File: src/rtl/rle_stream_decompressor.sv
// Run-length decoder: turns words of count fields into ROW_SIZE-bit rows of alternating digits.
// Decodes one field per clock; a row may continue across several input words.
//
// state  | meaning
// IDLE   | waiting for a compressed word (a row may be open from the previous word)
// DECODE | consuming one count field per cycle from the shift register
// OUTPUT | holding the finished row until the consumer takes it
module rle_stream_decompressor #(
  parameter int SECTION_SIZE = 4,
  parameter int ROW_SIZE     = 16,
  parameter int WORD_SIZE    = 16
) (
  input  logic                 clk,
  input  logic                 rst,
  input  logic                 in_valid,
  output logic                 in_ready,
  input  logic [WORD_SIZE-1:0] in_data,
  input  logic                 in_first_digit,
  output logic                 out_valid,
  input  logic                 out_ready,
  output logic [ROW_SIZE-1:0]  out_data,
  output logic                 out_short,
  output logic                 out_error,
  output logic                 busy
);

  localparam int FIELDS = WORD_SIZE / SECTION_SIZE;
  localparam int IDX_W  = (FIELDS > 1) ? $clog2(FIELDS) : 1;
  // Sum path must hold a full row plus the largest count without wrapping.
  localparam int FILL_W = $clog2(ROW_SIZE + 2**SECTION_SIZE);
  localparam logic [FILL_W-1:0] ROW_FILL = FILL_W'(ROW_SIZE);
  localparam logic [IDX_W-1:0]  LAST_IDX = IDX_W'(FIELDS - 1);

  typedef enum logic [1:0] {IDLE, DECODE, OUTPUT} stateT;

  stateT                   state, nextState;
  logic [WORD_SIZE-1:0]    shiftReg;
  logic [IDX_W-1:0]        fieldIdx;
  logic [FILL_W-1:0]       fill;
  logic                    curDigit;
  logic                    rowOpen;
  logic [ROW_SIZE-1:0]     rowReg;
  logic                    shortFlag;
  logic                    errorFlag;

  logic [SECTION_SIZE-1:0] fieldVal;
  logic [FILL_W-1:0]       sumFill;
  logic                    fieldZero;
  logic                    overflow;
  logic                    rowFull;
  logic                    lastField;
  logic [ROW_SIZE-1:0]     runMask;
  logic [ROW_SIZE-1:0]     rowNext;

  assign fieldVal  = shiftReg[SECTION_SIZE-1:0];
  assign sumFill   = fill + FILL_W'(fieldVal);
  assign fieldZero = (fieldVal == '0);
  assign overflow  = (sumFill > ROW_FILL);
  assign rowFull   = (sumFill == ROW_FILL);
  assign lastField = (fieldIdx == LAST_IDX);

  // Row position p (MSB = 0) is covered when fill <= p < fill+n; an overflowing run is clipped at the row end.
  always_comb begin
    runMask = '0;
    for (int i = 0; i < ROW_SIZE; i++) begin
      if ((FILL_W'(ROW_SIZE - 1 - i) >= fill) && (FILL_W'(ROW_SIZE - 1 - i) < sumFill)) begin
        runMask[i] = 1'b1;
      end
    end
  end

  assign rowNext = curDigit ? (rowReg | runMask) : (rowReg & ~runMask);

  always_ff @(posedge clk) begin
    if (!rst) begin
      state <= IDLE;
    end else begin
      state <= nextState;
    end
  end

  always_comb begin
    nextState = state;
    case (state)
      IDLE: begin
        if (in_valid) nextState = DECODE;
      end
      DECODE: begin
        if (fieldZero || overflow || rowFull) begin
          nextState = OUTPUT;
        end else if (lastField) begin
          nextState = IDLE;
        end
      end
      OUTPUT: begin
        if (out_ready) nextState = IDLE;
      end
      default: nextState = IDLE;
    endcase
  end

  always_comb begin
    in_ready  = rst && (state == IDLE);
    out_valid = (state == OUTPUT);
    busy      = (state != IDLE) || rowOpen;
  end

  assign out_data  = rowReg;
  assign out_short = shortFlag;
  assign out_error = errorFlag;

  always_ff @(posedge clk) begin
    if (!rst) begin
      shiftReg  <= '0;
      fieldIdx  <= '0;
      fill      <= '0;
      curDigit  <= 1'b0;
      rowOpen   <= 1'b0;
      rowReg    <= '0;
      shortFlag <= 1'b0;
      errorFlag <= 1'b0;
    end else begin
      case (state)
        IDLE: begin
          if (in_valid) begin
            shiftReg <= in_data;
            fieldIdx <= '0;
            if (!rowOpen) begin
              curDigit <= in_first_digit;
              fill     <= '0;
              rowReg   <= '0;
            end
          end
        end
        DECODE: begin
          if (fieldZero) begin
            shortFlag <= (fill < ROW_FILL);
          end else if (overflow) begin
            rowReg    <= rowNext;
            fill      <= ROW_FILL;
            errorFlag <= 1'b1;
          end else begin
            rowReg   <= rowNext;
            fill     <= sumFill;
            curDigit <= ~curDigit;
            shiftReg <= shiftReg >> SECTION_SIZE;
            fieldIdx <= fieldIdx + IDX_W'(1);
            if (!rowFull && lastField) rowOpen <= 1'b1;
          end
        end
        OUTPUT: begin
          if (out_ready) begin
            rowOpen   <= 1'b0;
            shortFlag <= 1'b0;
            errorFlag <= 1'b0;
          end
        end
        default: ;
      endcase
    end
  end

endmodule

File: config.mk
export PLATFORM = asap7
export DESIGN_NAME = rle_stream_decompressor
export DESIGN_NICKNAME = d
export VERILOG_FILES = /design/src/rtl/rle_stream_decompressor.sv
export SDC_FILE = /design/constraint.sdc
export NUM_CORES = 1
export LEC_CHECK = 0
export ABC_AREA = 1
export BUFFER_PORTS_ARGS = -buffer_cell BUFx2_ASAP7_75t_R
export CAP_MARGIN = 20
export CORE_ASPECT_RATIO = 1.1
export CORE_UTILIZATION = 26
export CORNER = BC
export DETAILED_ROUTE_END_ITERATION = 16
export SYNTH_ARGS = -nofsm -noshare
export SYNTH_HDL_FRONTEND = slang
export SYNTH_SLANG_ARGS = --single-unit
File: constraint.sdc
# times in ps, capacitances in fF
create_clock -name clk -period 960 [get_ports clk]
set_clock_uncertainty 20 [all_clocks]
set_input_delay 48 -clock clk [delete_from_list [all_inputs] [get_ports clk]]
set_output_delay 48 -clock clk [all_outputs]
set_load 10 [all_outputs]
==> qor.csv, run 1 <==
metric,value,unit
status,"complete, no violations",
Netlist cell types,35,
# diodes,0,
CTS tree,built,
syn nets,401,
P_int,175,uW
share of the synthesized area in the top cell type,29.8,%
register area share after synthesis,29.8,%
Synth Flop Type,DFFHQNx1,
Tmin final,375,ps
Row Count,50,
"worst slack, placed",578,ps
Max Fclk,2660,MHz
clock insertion delay at the later pin of the skew report,44,ps
Die Width,14.4,um
Slew HR,49.2,%
Final setup violation count,0,
YS warnings,1,
ANT nets after route,0,
fraction of layout cells with a size suffix above 1,27.1,%
RD Place Congestion,0.575,
setup TNS after final layout,0,ps
area grow syn2layout,13.6,%
flop2flop setup slack,585,ps
unrepaired setup endpoints after global routing,false,
core area,167,sq um
actual slew at the worst max-slew pin,163,ps
Sw Pwr,121,uW
start point of the critical path,state[1]$_SDFFE_PN0P_,
fin worst setup slack,585,ps
WP data required,976,ps
H-tree depth,2,
sw frac,41.0,%
largest net degree at the start of global routing,31,
Post-CTS Setup Bufs,0,
Comb pwr share,44.9,%
Syn Inst Count,379,
gr busiest metal,M2,
CP max FO,27,
GR Util M2,11.7,%
M4 usage,1.85,%
routed len/inst,1.75,um
final worst path period share,39.1,%
DRC viols,0,
Clk network pwr share,22.6,%
PwrDens,5920,nW/um^2
final layout net count,434,
GR Util All Layers,5.00,%
Critical R2R Launch,state[1]$_SDFFE_PN0P_,
post-cts resize count,0,
Worst VDD drop,0.00160,V
"Hold Vio Cnt, Final",0,
clock root cell,BUFx4,
max-cap violations,0,
die area,225,sq um
Seq cells post-synth,45,
gr ovfl total,0,
final slew viol count,0,
1st-pass router iterations,4,
CP Capture Type,register,
io pins,42,
Synth Cell Area,44.0,sq um
Synth top cells by count,"DFFHQNx1 (45), INVx1 (45), NAND2x1 (45), NOR2x1 (45), AO21x1 (37)",
"FFs w/ async S/R, synth",0,%
M3 GRT Util,9.85,%
port bufs,41,
cell taking the most area after synthesis,DFFHQNx1,
global-route wire length before repair,1470,um
Iter 0 DRT Violations,49,
crit path launch type,register,
vertical die dimension,15.6,um
"Worst Path Class, Setup",reg -> reg,
dpl hpwl,687,um
Mapped Avg Cell Area,0.116,sq um
final WL,896,um
worst min-delay path class,in -> reg,
hold buffers post-CTS,0,
register share of total power,32.6,%
CTS Buf Count,5,
"CTS clk-pin slew, worst paths",20,ps
leakage,30.4,nW
vias in the first global route,3058,
critical hold path startpoint,out_ready,
crit path DAT,392,ps
vias per std cell,6.20,
Clock Path Buffers,2,
Initial Util,26.3,%
ranking of synthesized cells by area,"DFFHQNx1 (30%), NAND2x1 (9.0%), NOR2x1 (9.0%), AO21x1 (7.4%), OAI21x1 (6.6%)",
Clock Sinks,45,
Via Count,3182,
-- final cells by class --
class / count / area (sq um)
timing repair buffer: 41 / 2.99
inverter: 49 / 2.27
multi-input combinational: 270 / 27.2
clock buffer: 8 / 1.46
tap: 100 / 2.92
fill: 773 / 117
sequential: 45 / 13.1
-- registers in the layout, summed over array words and instances (netlist names) --
register and flops:
shiftReg 16, curDigit 1, out_short 1, fieldIdx 2, fill 5, state 2
rowOpen 1, out_data 16, out_error 1
-- layer usage --
| metal | up-vias | wire length (um) |
|---|---|---|
| M7 | - | 0 |
| M6 | 0 | 0 |
| M5 | 2 | 18 |
| M4 | 23 | 71 |
| M3 | 139 | 425 |
| M2 | 1707 | 380 |
| M1 | 1311 | - |
-- critical path: stages, from the launching register on --
cell and delay, ps:
DFFHQNx1 52, INVx1 19, NOR2x1 24, INVx2 45
NOR2x2 58, INVx1 35, AND2x2 50, INVx1 23
NOR2x1 10, AO21x1 13, AND2x2 14
-- worst paths after layout --
| check | endpoint | depth (start not counted) |
|---|---|---|
| setup reg to reg | fill[2]$_SDFFE_PN0P_ | 10 |
| hold / removal | state[1]$_SDFFE_PN0P_ | 3 |
| setup / recovery | fill[2]$_SDFFE_PN0P_ | 10 |
| hold reg to reg | fieldIdx[1]$_SDFFE_PN0P_ | 1 |
-- power groups by stage --
stage,sequential (mW),clock [mW],combinational [mW]
after floorplan,0.0951,0,0.126
after global placement,0.0992,0,0.132
after detailed placement,0.0994,0,0.133
after CTS,0.0965,0.0675,0.133
after global routing,0.0971,0.0697,0.139
final,0.0963,0.0667,0.133
-- per-stage QoR --
stage	power (mW)	util (%)	instances	hold slack, ps	cell area, sq um
floorplan	0.221	-	379	18.7	44.0
global placement	0.231	29.0	505	21.1	48.5
detailed placement	0.232	29.0	505	20.8	48.5
CTS	0.297	29.9	513	5.18	49.9
global route	0.306	29.9	513	4.23	49.9
finish	0.296	29.9	513	6.38	49.9
-- logic make-up after synthesis --
logic type | Yosys count | share of synthesized area (%)
fa+ha+maj | 1 | 0.464
buf+inv | 64 | 8.36
xor+xnor | 5 | 1.86
compound gates | 116 | 28.4
simple gates | 148 | 31.1
flops | 45 | 29.8
-- cells in the final DEF, fill, tap and decap left out --
master / instances
INVx1: 45
NOR2x1: 45
NAND2x1: 45
DFFHQNx1: 45
BUFx2: 42
AO21x1: 37
AND2x2: 25
OAI21x1: 25
AOI21x1: 23
AND3x1: 16
OA211x2: 16
OA21x2: 10
BUFx4: 5
AND4x1: 3
XOR2x2: 3
NAND3x1: 3
NAND2x2: 3
NOR3x1: 2
INVx4: 2
OR4x1: 2
AO22x1: 2
BUFx24: 2
OR3x1: 1
INVx2: 1
NOR2x2: 1
AOI211x1: 1
XNOR2x1: 1
XNOR2x2: 1
AND5x1: 1
INVx3: 1
AOI221x1: 1
OR5x1: 1
AO32x1: 1
FAx1: 1
(Power assumes the default switching activity.)
==> inputs of run 2 (changes only) <==
--- a/config.mk
+++ b/config.mk
@@ -5,7 +5,7 @@
 export SDC_FILE = /design/constraint.sdc
 export NUM_CORES = 1
 export LEC_CHECK = 0
-export ABC_AREA = 1
+export ABC_AREA = 0
 export BUFFER_PORTS_ARGS = -buffer_cell BUFx2_ASAP7_75t_R
 export CAP_MARGIN = 20
 export CORE_ASPECT_RATIO = 1.1
==> constraint.sdc (replaced) <==
# times in ps, capacitances in fF
create_clock -name clk -period 350 [get_ports clk]
set_clock_uncertainty 20 [all_clocks]
set_input_delay 17.5 -clock clk [delete_from_list [all_inputs] [get_ports clk]]
set_output_delay 17.5 -clock clk [all_outputs]
set_load 10 [all_outputs]
==> run 2 against run 1 <==
Net effect:
- cell area grew 7.0%
- register-to-register slack lost 530 ps
- setup slack lost 530 ps
- first-iteration DRC count grew to 2.7 times the previous value
- critical path type unchanged
- sequential share of layout area shrank 1.7 points
- via count grew 13%
==> qor.csv, run 2 <==
metric,value,unit,change
routed len/inst,1.78,um,+2.1%
hold path depth,5,,+2
CP Capture Type,register,,
leakage,33.8,nW,+11%
CTS Buf Count,5,,unchanged
most frequent cell after synthesis,DFFHQNx1,,
vias per std cell,6.55,,+5.7%
Die Width,14.5,um,+0.51%
"commonest non-fill, non-tap cells in the layout","BUFx2 (90), DFFHQNx1 (45), INVx1 (39)",,
WHS,2.81,ps,-3.57 ps
area grow syn2layout,20.1,%,
Mapped Avg Cell Area,0.120,sq um,+3.7%
flop2flop setup slack,53,ps,-532 ps
"CTS clk-pin slew, worst paths",20,ps,about the same
CP max FO,10,,-63%
"Worst Path Class, Setup",reg -> reg,,
RD Place Congestion,0.563,,-2.2%
port bufs,41,,unchanged
worst min-delay path class,in -> reg,,
final slew viol count,0,,unchanged
Iter 0 DRT Violations,133,,+170%
final layout net count,469,,+8.1%
gr ovfl total,0,,unchanged
PwrDens,11900,nW/um^2,+100%
Synth top cells by count,"DFFHQNx1 (45), INVx1 (39), AO21x1 (36)",,
max incr delay on CP,54,ps,-4 ps
ranking of synthesized cells by area,"DFFHQNx1 (29%), AO21x1 (7.1%), AND2x2 (5.5%), AND3x1 (4.9%), OA211x2 (4.5%)",,
CTS tree,built,,
Clock Sinks,45,,unchanged
global-route wire length before repair,1600,um,+8.7%
Synth Flop Type,DFFHQNx1,,
die area,228,sq um,+1.0%
CP Cell Sequence,"INVx1, FAx1, XNOR2x2, XNOR2x2, AND3x1, AO21x1, BUFx3, AO21x1, AOI21x1, BUFx2",,
Syn Inst Count,370,,-2.4%
crit path DAT,314,ps,-77 ps
Initial Util,26.5,%,+0.20 points
dpl hpwl,716,um,+4.2%
"Hold Vio Cnt, Final",0,,unchanged
Max Fclk,3370,MHz,+26%
Final setup violation count,0,,unchanged
post-cts resize count,0,,unchanged
CP top delay family,XOR/XNOR gates,,
Tmin final,297,ps,-78.4 ps
vertical die dimension,15.7,um,+0.52%
actual slew at the worst max-slew pin,148,ps,-14.4 ps
unrepaired setup endpoints after global routing,false,,
Slew HR,53.7,%,+4.5 points
status,"complete, no violations",,
fraction of layout cells with a size suffix above 1,42.5,%,+15 points
Seq cells post-synth,45,,unchanged
vias in the first global route,3360,,+9.9%
crit path launch type,register,,
Levels on crit path,10,,unchanged
Netlist cell types,37,,+5.7%
WP data required,367,ps,-609 ps
cell taking the most area after synthesis,DFFHQNx1,,
core area,168,sq um,+0.44%
GR Util All Layers,5.38,%,+0.39 points
syn nets,392,,-2.2%
Reg2Reg Depth,10,,unchanged
DRC viols,0,,unchanged
H-tree depth,2,,unchanged
"commonest non-fill, non-tap cell in the layout",BUFx2,,
Worst Path Buf+Inv,3,,-1
ANT nets after route,0,,unchanged
max-cap violations,0,,unchanged
clock insertion delay at the later pin of the skew report,44,ps,about the same
Post-CTS Setup Bufs,0,,unchanged
share of the synthesized area in the top cell type,29.5,%,-0.35 points
hold buffers post-CTS,49,,+49
io pins,42,,unchanged
"FFs w/ async S/R, synth",0,%,unchanged
setup TNS after final layout,0,ps,unchanged
# diodes,0,,unchanged
clock root cell,BUFx4,,
1st-pass router iterations,4,,unchanged
register area share after synthesis,29.5,%,-0.35 points
final worst path period share,84.9,%,+46 points
YS warnings,1,,unchanged
Via Count,3585,,+13%
Clock Path Buffers,2,,unchanged
Row Count,50,,unchanged
final WL,975,um,+8.8%
Worst VDD drop,0.00291,V,+82%
Synth Cell Area,44.5,sq um,+1.2%
largest net degree at the start of global routing,48,,+55%
Critical-path top delay cell,DFFHQNx1,,
==> run 2: cell count changes after synthesis, moves of 4 or more <==
| cell | previous run | this run |
|---|---|---|
| NAND2x1 | 45 | 13 |
| NOR2x1 | 45 | 16 |
| OR3x1 | 1 | 14 |
| BUFx2 | 10 | 21 |
| AOI21x1 | 23 | 13 |
| OAI21x1 | 25 | 15 |
| AND3x1 | 16 | 25 |
| OA21x2 | 10 | 18 |
| AO32x1 | 1 | 8 |
| AND4x1 | 3 | 9 |
| INVx1 | 45 | 39 |
| OR2x2 | 0 | 6 |
| AO221x1 | 0 | 5 |
| NOR3x1 | 2 | 6 |
==> run 2: cell families after synthesis <==
kind of cell | after synthesis | share of synthesized area (%)
compound gates | 127 | 32.4
simple gates | 122 | 25.8
buf+inv | 66 | 8.78
flops | 45 | 29.5
xor+xnor | 7 | 2.52
fa+ha+maj | 3 | 1.05
==> run 2: layer usage <==
metal  track usage [%]  up-vias  part of all wire [%]  wire, um
M2                12.2     1951                    41       403
M6                   0        0                     0         0
M1                   -     1458                     -         -
M7                   0        -                     0         0
M4                1.46       25                   6.6        64
M5                1.38        0                   2.3        22
M3                11.0      151                    50       485
==> run 2: layout make-up <==
class                           count  area, sq um
Fill cell                         817          114
Multi-Input combinational cell    259         27.5
Sequential cell                    45         13.1
Timing Repair Buffer               97         7.17
Tap cell                          100         2.92
Inverter                           39         1.71
Clock buffer                        7         1.06
==> run 2: stage by stage <==
stage               instance area, sq um  std cells  worst slack [ps]  power (mW)  utilization [%]
floorplan                           44.5        370              52.9       0.462                -
global placement                    48.8        491              58.8       0.481             29.1
detailed placement                  48.8        491              54.7       0.482             29.1
CTS                                 53.5        547              55.2       0.636             31.9
global route                        53.5        547              44.0       0.654             31.9
finish                              53.5        547              53.0       0.634             31.9
==> run 2: where the power goes <==
part,leakage (nW),internal [mW],switching (mW)
sequential,7.35,0.221,0.0199
clock,0.924,0.0792,0.0667
combinational,25.5,0.108,0.140
==> run 2: path summary, 6_finish.rpt <==
check / from / to
worst max register to register: shiftReg[1]$_SDFFE_PN0P_ / shiftReg[15]$_SDFFE_PN0P_
worst min register to register: out_error$_SDFFE_PN0P_ / out_error$_SDFFE_PN0P_
worst min-delay path: in_first_digit / curDigit$_SDFFE_PN0P_
worst max-delay path: shiftReg[1]$_SDFFE_PN0P_ / shiftReg[15]$_SDFFE_PN0P_
==> run 2: worst reg2reg max path: stages (launching register included) <==
cell,delay [ps]
DFFHQNx1,54
INVx1,19
FAx1,32
XNOR2x2,31
XNOR2x2,30
AND3x1,19
AO21x1,21
BUFx3,21
AO21x1,21
AOI21x1,9
BUFx2,16
==> inputs of run 3 (changes only) <==
==> constraint.sdc (replaced) <==
# times in ps, capacitances in fF
create_clock -name clk -period 310 [get_ports clk]
set_clock_uncertainty 20 [all_clocks]
set_input_delay 15.5 -clock clk [delete_from_list [all_inputs] [get_ports clk]]
set_output_delay 15.5 -clock clk [all_outputs]
set_load 10 [all_outputs]
==> run 3 against run 2 <==
Net effect:
- setup slack got worse by 39 ps
- sequential power rose by 12%
- wire length rose by 1.3%
- register-to-register slack got worse by 39 ps
- non-clock buffer count rose by 7
- largest power group unchanged
==> qor.csv, run 3 (synthesis results as in run 2) <==
metric,value,unit,change
"Hold Vio Cnt, Final",0,,unchanged
CTS Buf Count,5,,unchanged
Placed Area,49.3,sq um,+1.1%
PwrDens,13300,nW/um^2,+13%
critical hold path startpoint,in_valid,,
WHS,5.73,ps,+2.92 ps
core area,168,sq um,unchanged
ANT nets after route,0,,unchanged
Worst Hold Path EP,state[0]$_SDFFE_PN0P_,,
DRC viols,0,,unchanged
max incr delay on CP,43,ps,-11 ps
clock root cell,BUFx4,,
fin util,32.2,%,+0.35 points
clock insertion delay at the later pin of the skew report,44,ps,about the same
Reg2Reg Depth,8,,-2
Final setup violation count,0,,unchanged
crit path DAT,313,ps,about the same
largest net degree at the start of global routing,48,,unchanged
vias in the first global route,3397,,+1.1%
final WL,988,um,+1.3%
CP max FO,13,,+3
actual slew at the worst max-slew pin,98.1,ps,-50.1 ps
Clock Sinks,45,,unchanged
CP Cell Sequence,"NOR2x1, FAx1, XNOR2x2, XNOR2x2, AND3x1, AO21x1, NAND2x1, OA211x2",,
fin worst setup slack,14.4,ps,-38.6 ps
status,"complete, no violations",,
final worst path period share,95.4,%,+10 points
hold path depth,4,,-1
Iter 0 DRT Violations,69,,-48%
Slew HR,69.3,%,+16 points
routed len/inst,1.78,um,-0.13%
non-filler cells in the finished layout,555,,+1.5%
1st-pass router iterations,5,,+1
final layout net count,476,,+1.5%
# diodes,0,,unchanged
H-tree depth,2,,unchanged
WP data required,327,ps,-40 ps
flop2flop setup slack,14,ps,-39 ps
max-cap violations,0,,unchanged
M4 wire len,70,um,+9.4%
io pins,42,,unchanged
"commonest non-fill, non-tap cells in the layout","BUFx2 (92), DFFHQNx1 (45), INVx1 (39)",,
CTS tree,built,,
Max Fclk,3380,MHz,+0.47%
Worst VDD drop,0.00293,V,+0.57%
Die Width,14.5,um,unchanged
RD Place Congestion,0.565,,+0.36%
Post-CTS Setup Bufs,0,,unchanged
Initial Util,26.5,%,unchanged
global-route wire length before repair,1600,um,-0.19%
dpl hpwl,744,um,+3.8%
gr ovfl total,0,,unchanged
post-cts resize count,0,,unchanged
unrepaired setup endpoints after global routing,false,,
fraction of layout cells with a size suffix above 1,43.5,%,+1.0 points
leakage,34.5,nW,+2.0%
r2r endpoint,shiftReg[11]$_SDFFE_PN0P_,,
DR WL M3,494,um,+1.9%
crit path launch type,register,,
most used cell along the critical path,XNOR2x2,,
"commonest non-fill, non-tap cell in the layout",BUFx2,,
Critical-path top delay cell,DFFHQNx1,,
Critical R2R Launch,fill[0]$_SDFFE_PN0P_,,
CP Capture Type,register,,
"CTS clk-pin slew, worst paths",20,ps,about the same
GR Util All Layers,5.42,%,+0.041 points
hold buffers post-CTS,50,,+2.0%
M2 Wirelength,390,um,-3.2%
vertical die dimension,15.7,um,unchanged
area grow syn2layout,21.4,%,
placed insts,497,,+1.2%
die area,228,sq um,unchanged
start point of the critical path,fill[0]$_SDFFE_PN0P_,,
Via Count,3614,,+0.81%
vias per std cell,6.51,,-0.64%
setup TNS after final layout,0,ps,unchanged
overall power,721,uW,+14%
final slew viol count,0,,unchanged
final instance area,54.0,sq um,+1.1%
Clock Path Buffers,2,,unchanged
port bufs,41,,unchanged
Row Count,50,,unchanged
"Worst Path Class, Setup",reg -> reg,,
Tmin final,296,ps,-1.40 ps
"worst slack, placed",13.3,ps,-41.4 ps
worst min-delay path class,in -> reg,,
==> run 3: report_power, final <==
group	internal, mW	leakage (nW)	switching (mW)
sequential	0.249	7.35	0.0199
combinational	0.126	26.3	0.163
clock	0.0863	0.881	0.0761
==> run 3: how the worst max path moves through the flow <==
stage,end,slack (ps),cells after the start
2_1_floorplan,shiftReg[1]$_SDFFE_PN0P_,13,10
3_3_place_gp,shiftReg[5]$_SDFFE_PN0P_,20,8
3_5_place_dp,shiftReg[4]$_SDFFE_PN0P_,13,8
4_1_cts,shiftReg[11]$_SDFFE_PN0P_,16,8
5_1_grt,shiftReg[11]$_SDFFE_PN0P_,7,8
6_report,shiftReg[11]$_SDFFE_PN0P_,14,8
==> run 3: routing by layer <==
layer	part of all wire, %	global-route usage, %
M2	39	11.5
M3	50	11.3
M4	7.1	1.59
M5	3.2	1.98
M6	0	0
M7	0	0
==> run 3: critical path, delay by kind of cell, from the launching register on <==
family	cells	cell delay, ps
AO/OA/AOI/OAI	2	61
XOR/XNOR	2	60
adder cells (fa/ha/maj)	1	30
flip-flops	1	43
AND/OR/NAND/NOR	3	71
==> run 3: layout make-up <==
type | instances | area (sq um)
Inverter | 39 | 1.71
Sequential cell | 45 | 13.1
Fill cell | 813 | 114
Timing Repair Buffer | 104 | 7.77
Multi-Input combinational cell | 259 | 27.5
Clock buffer | 8 | 1.05
Tap cell | 100 | 2.92
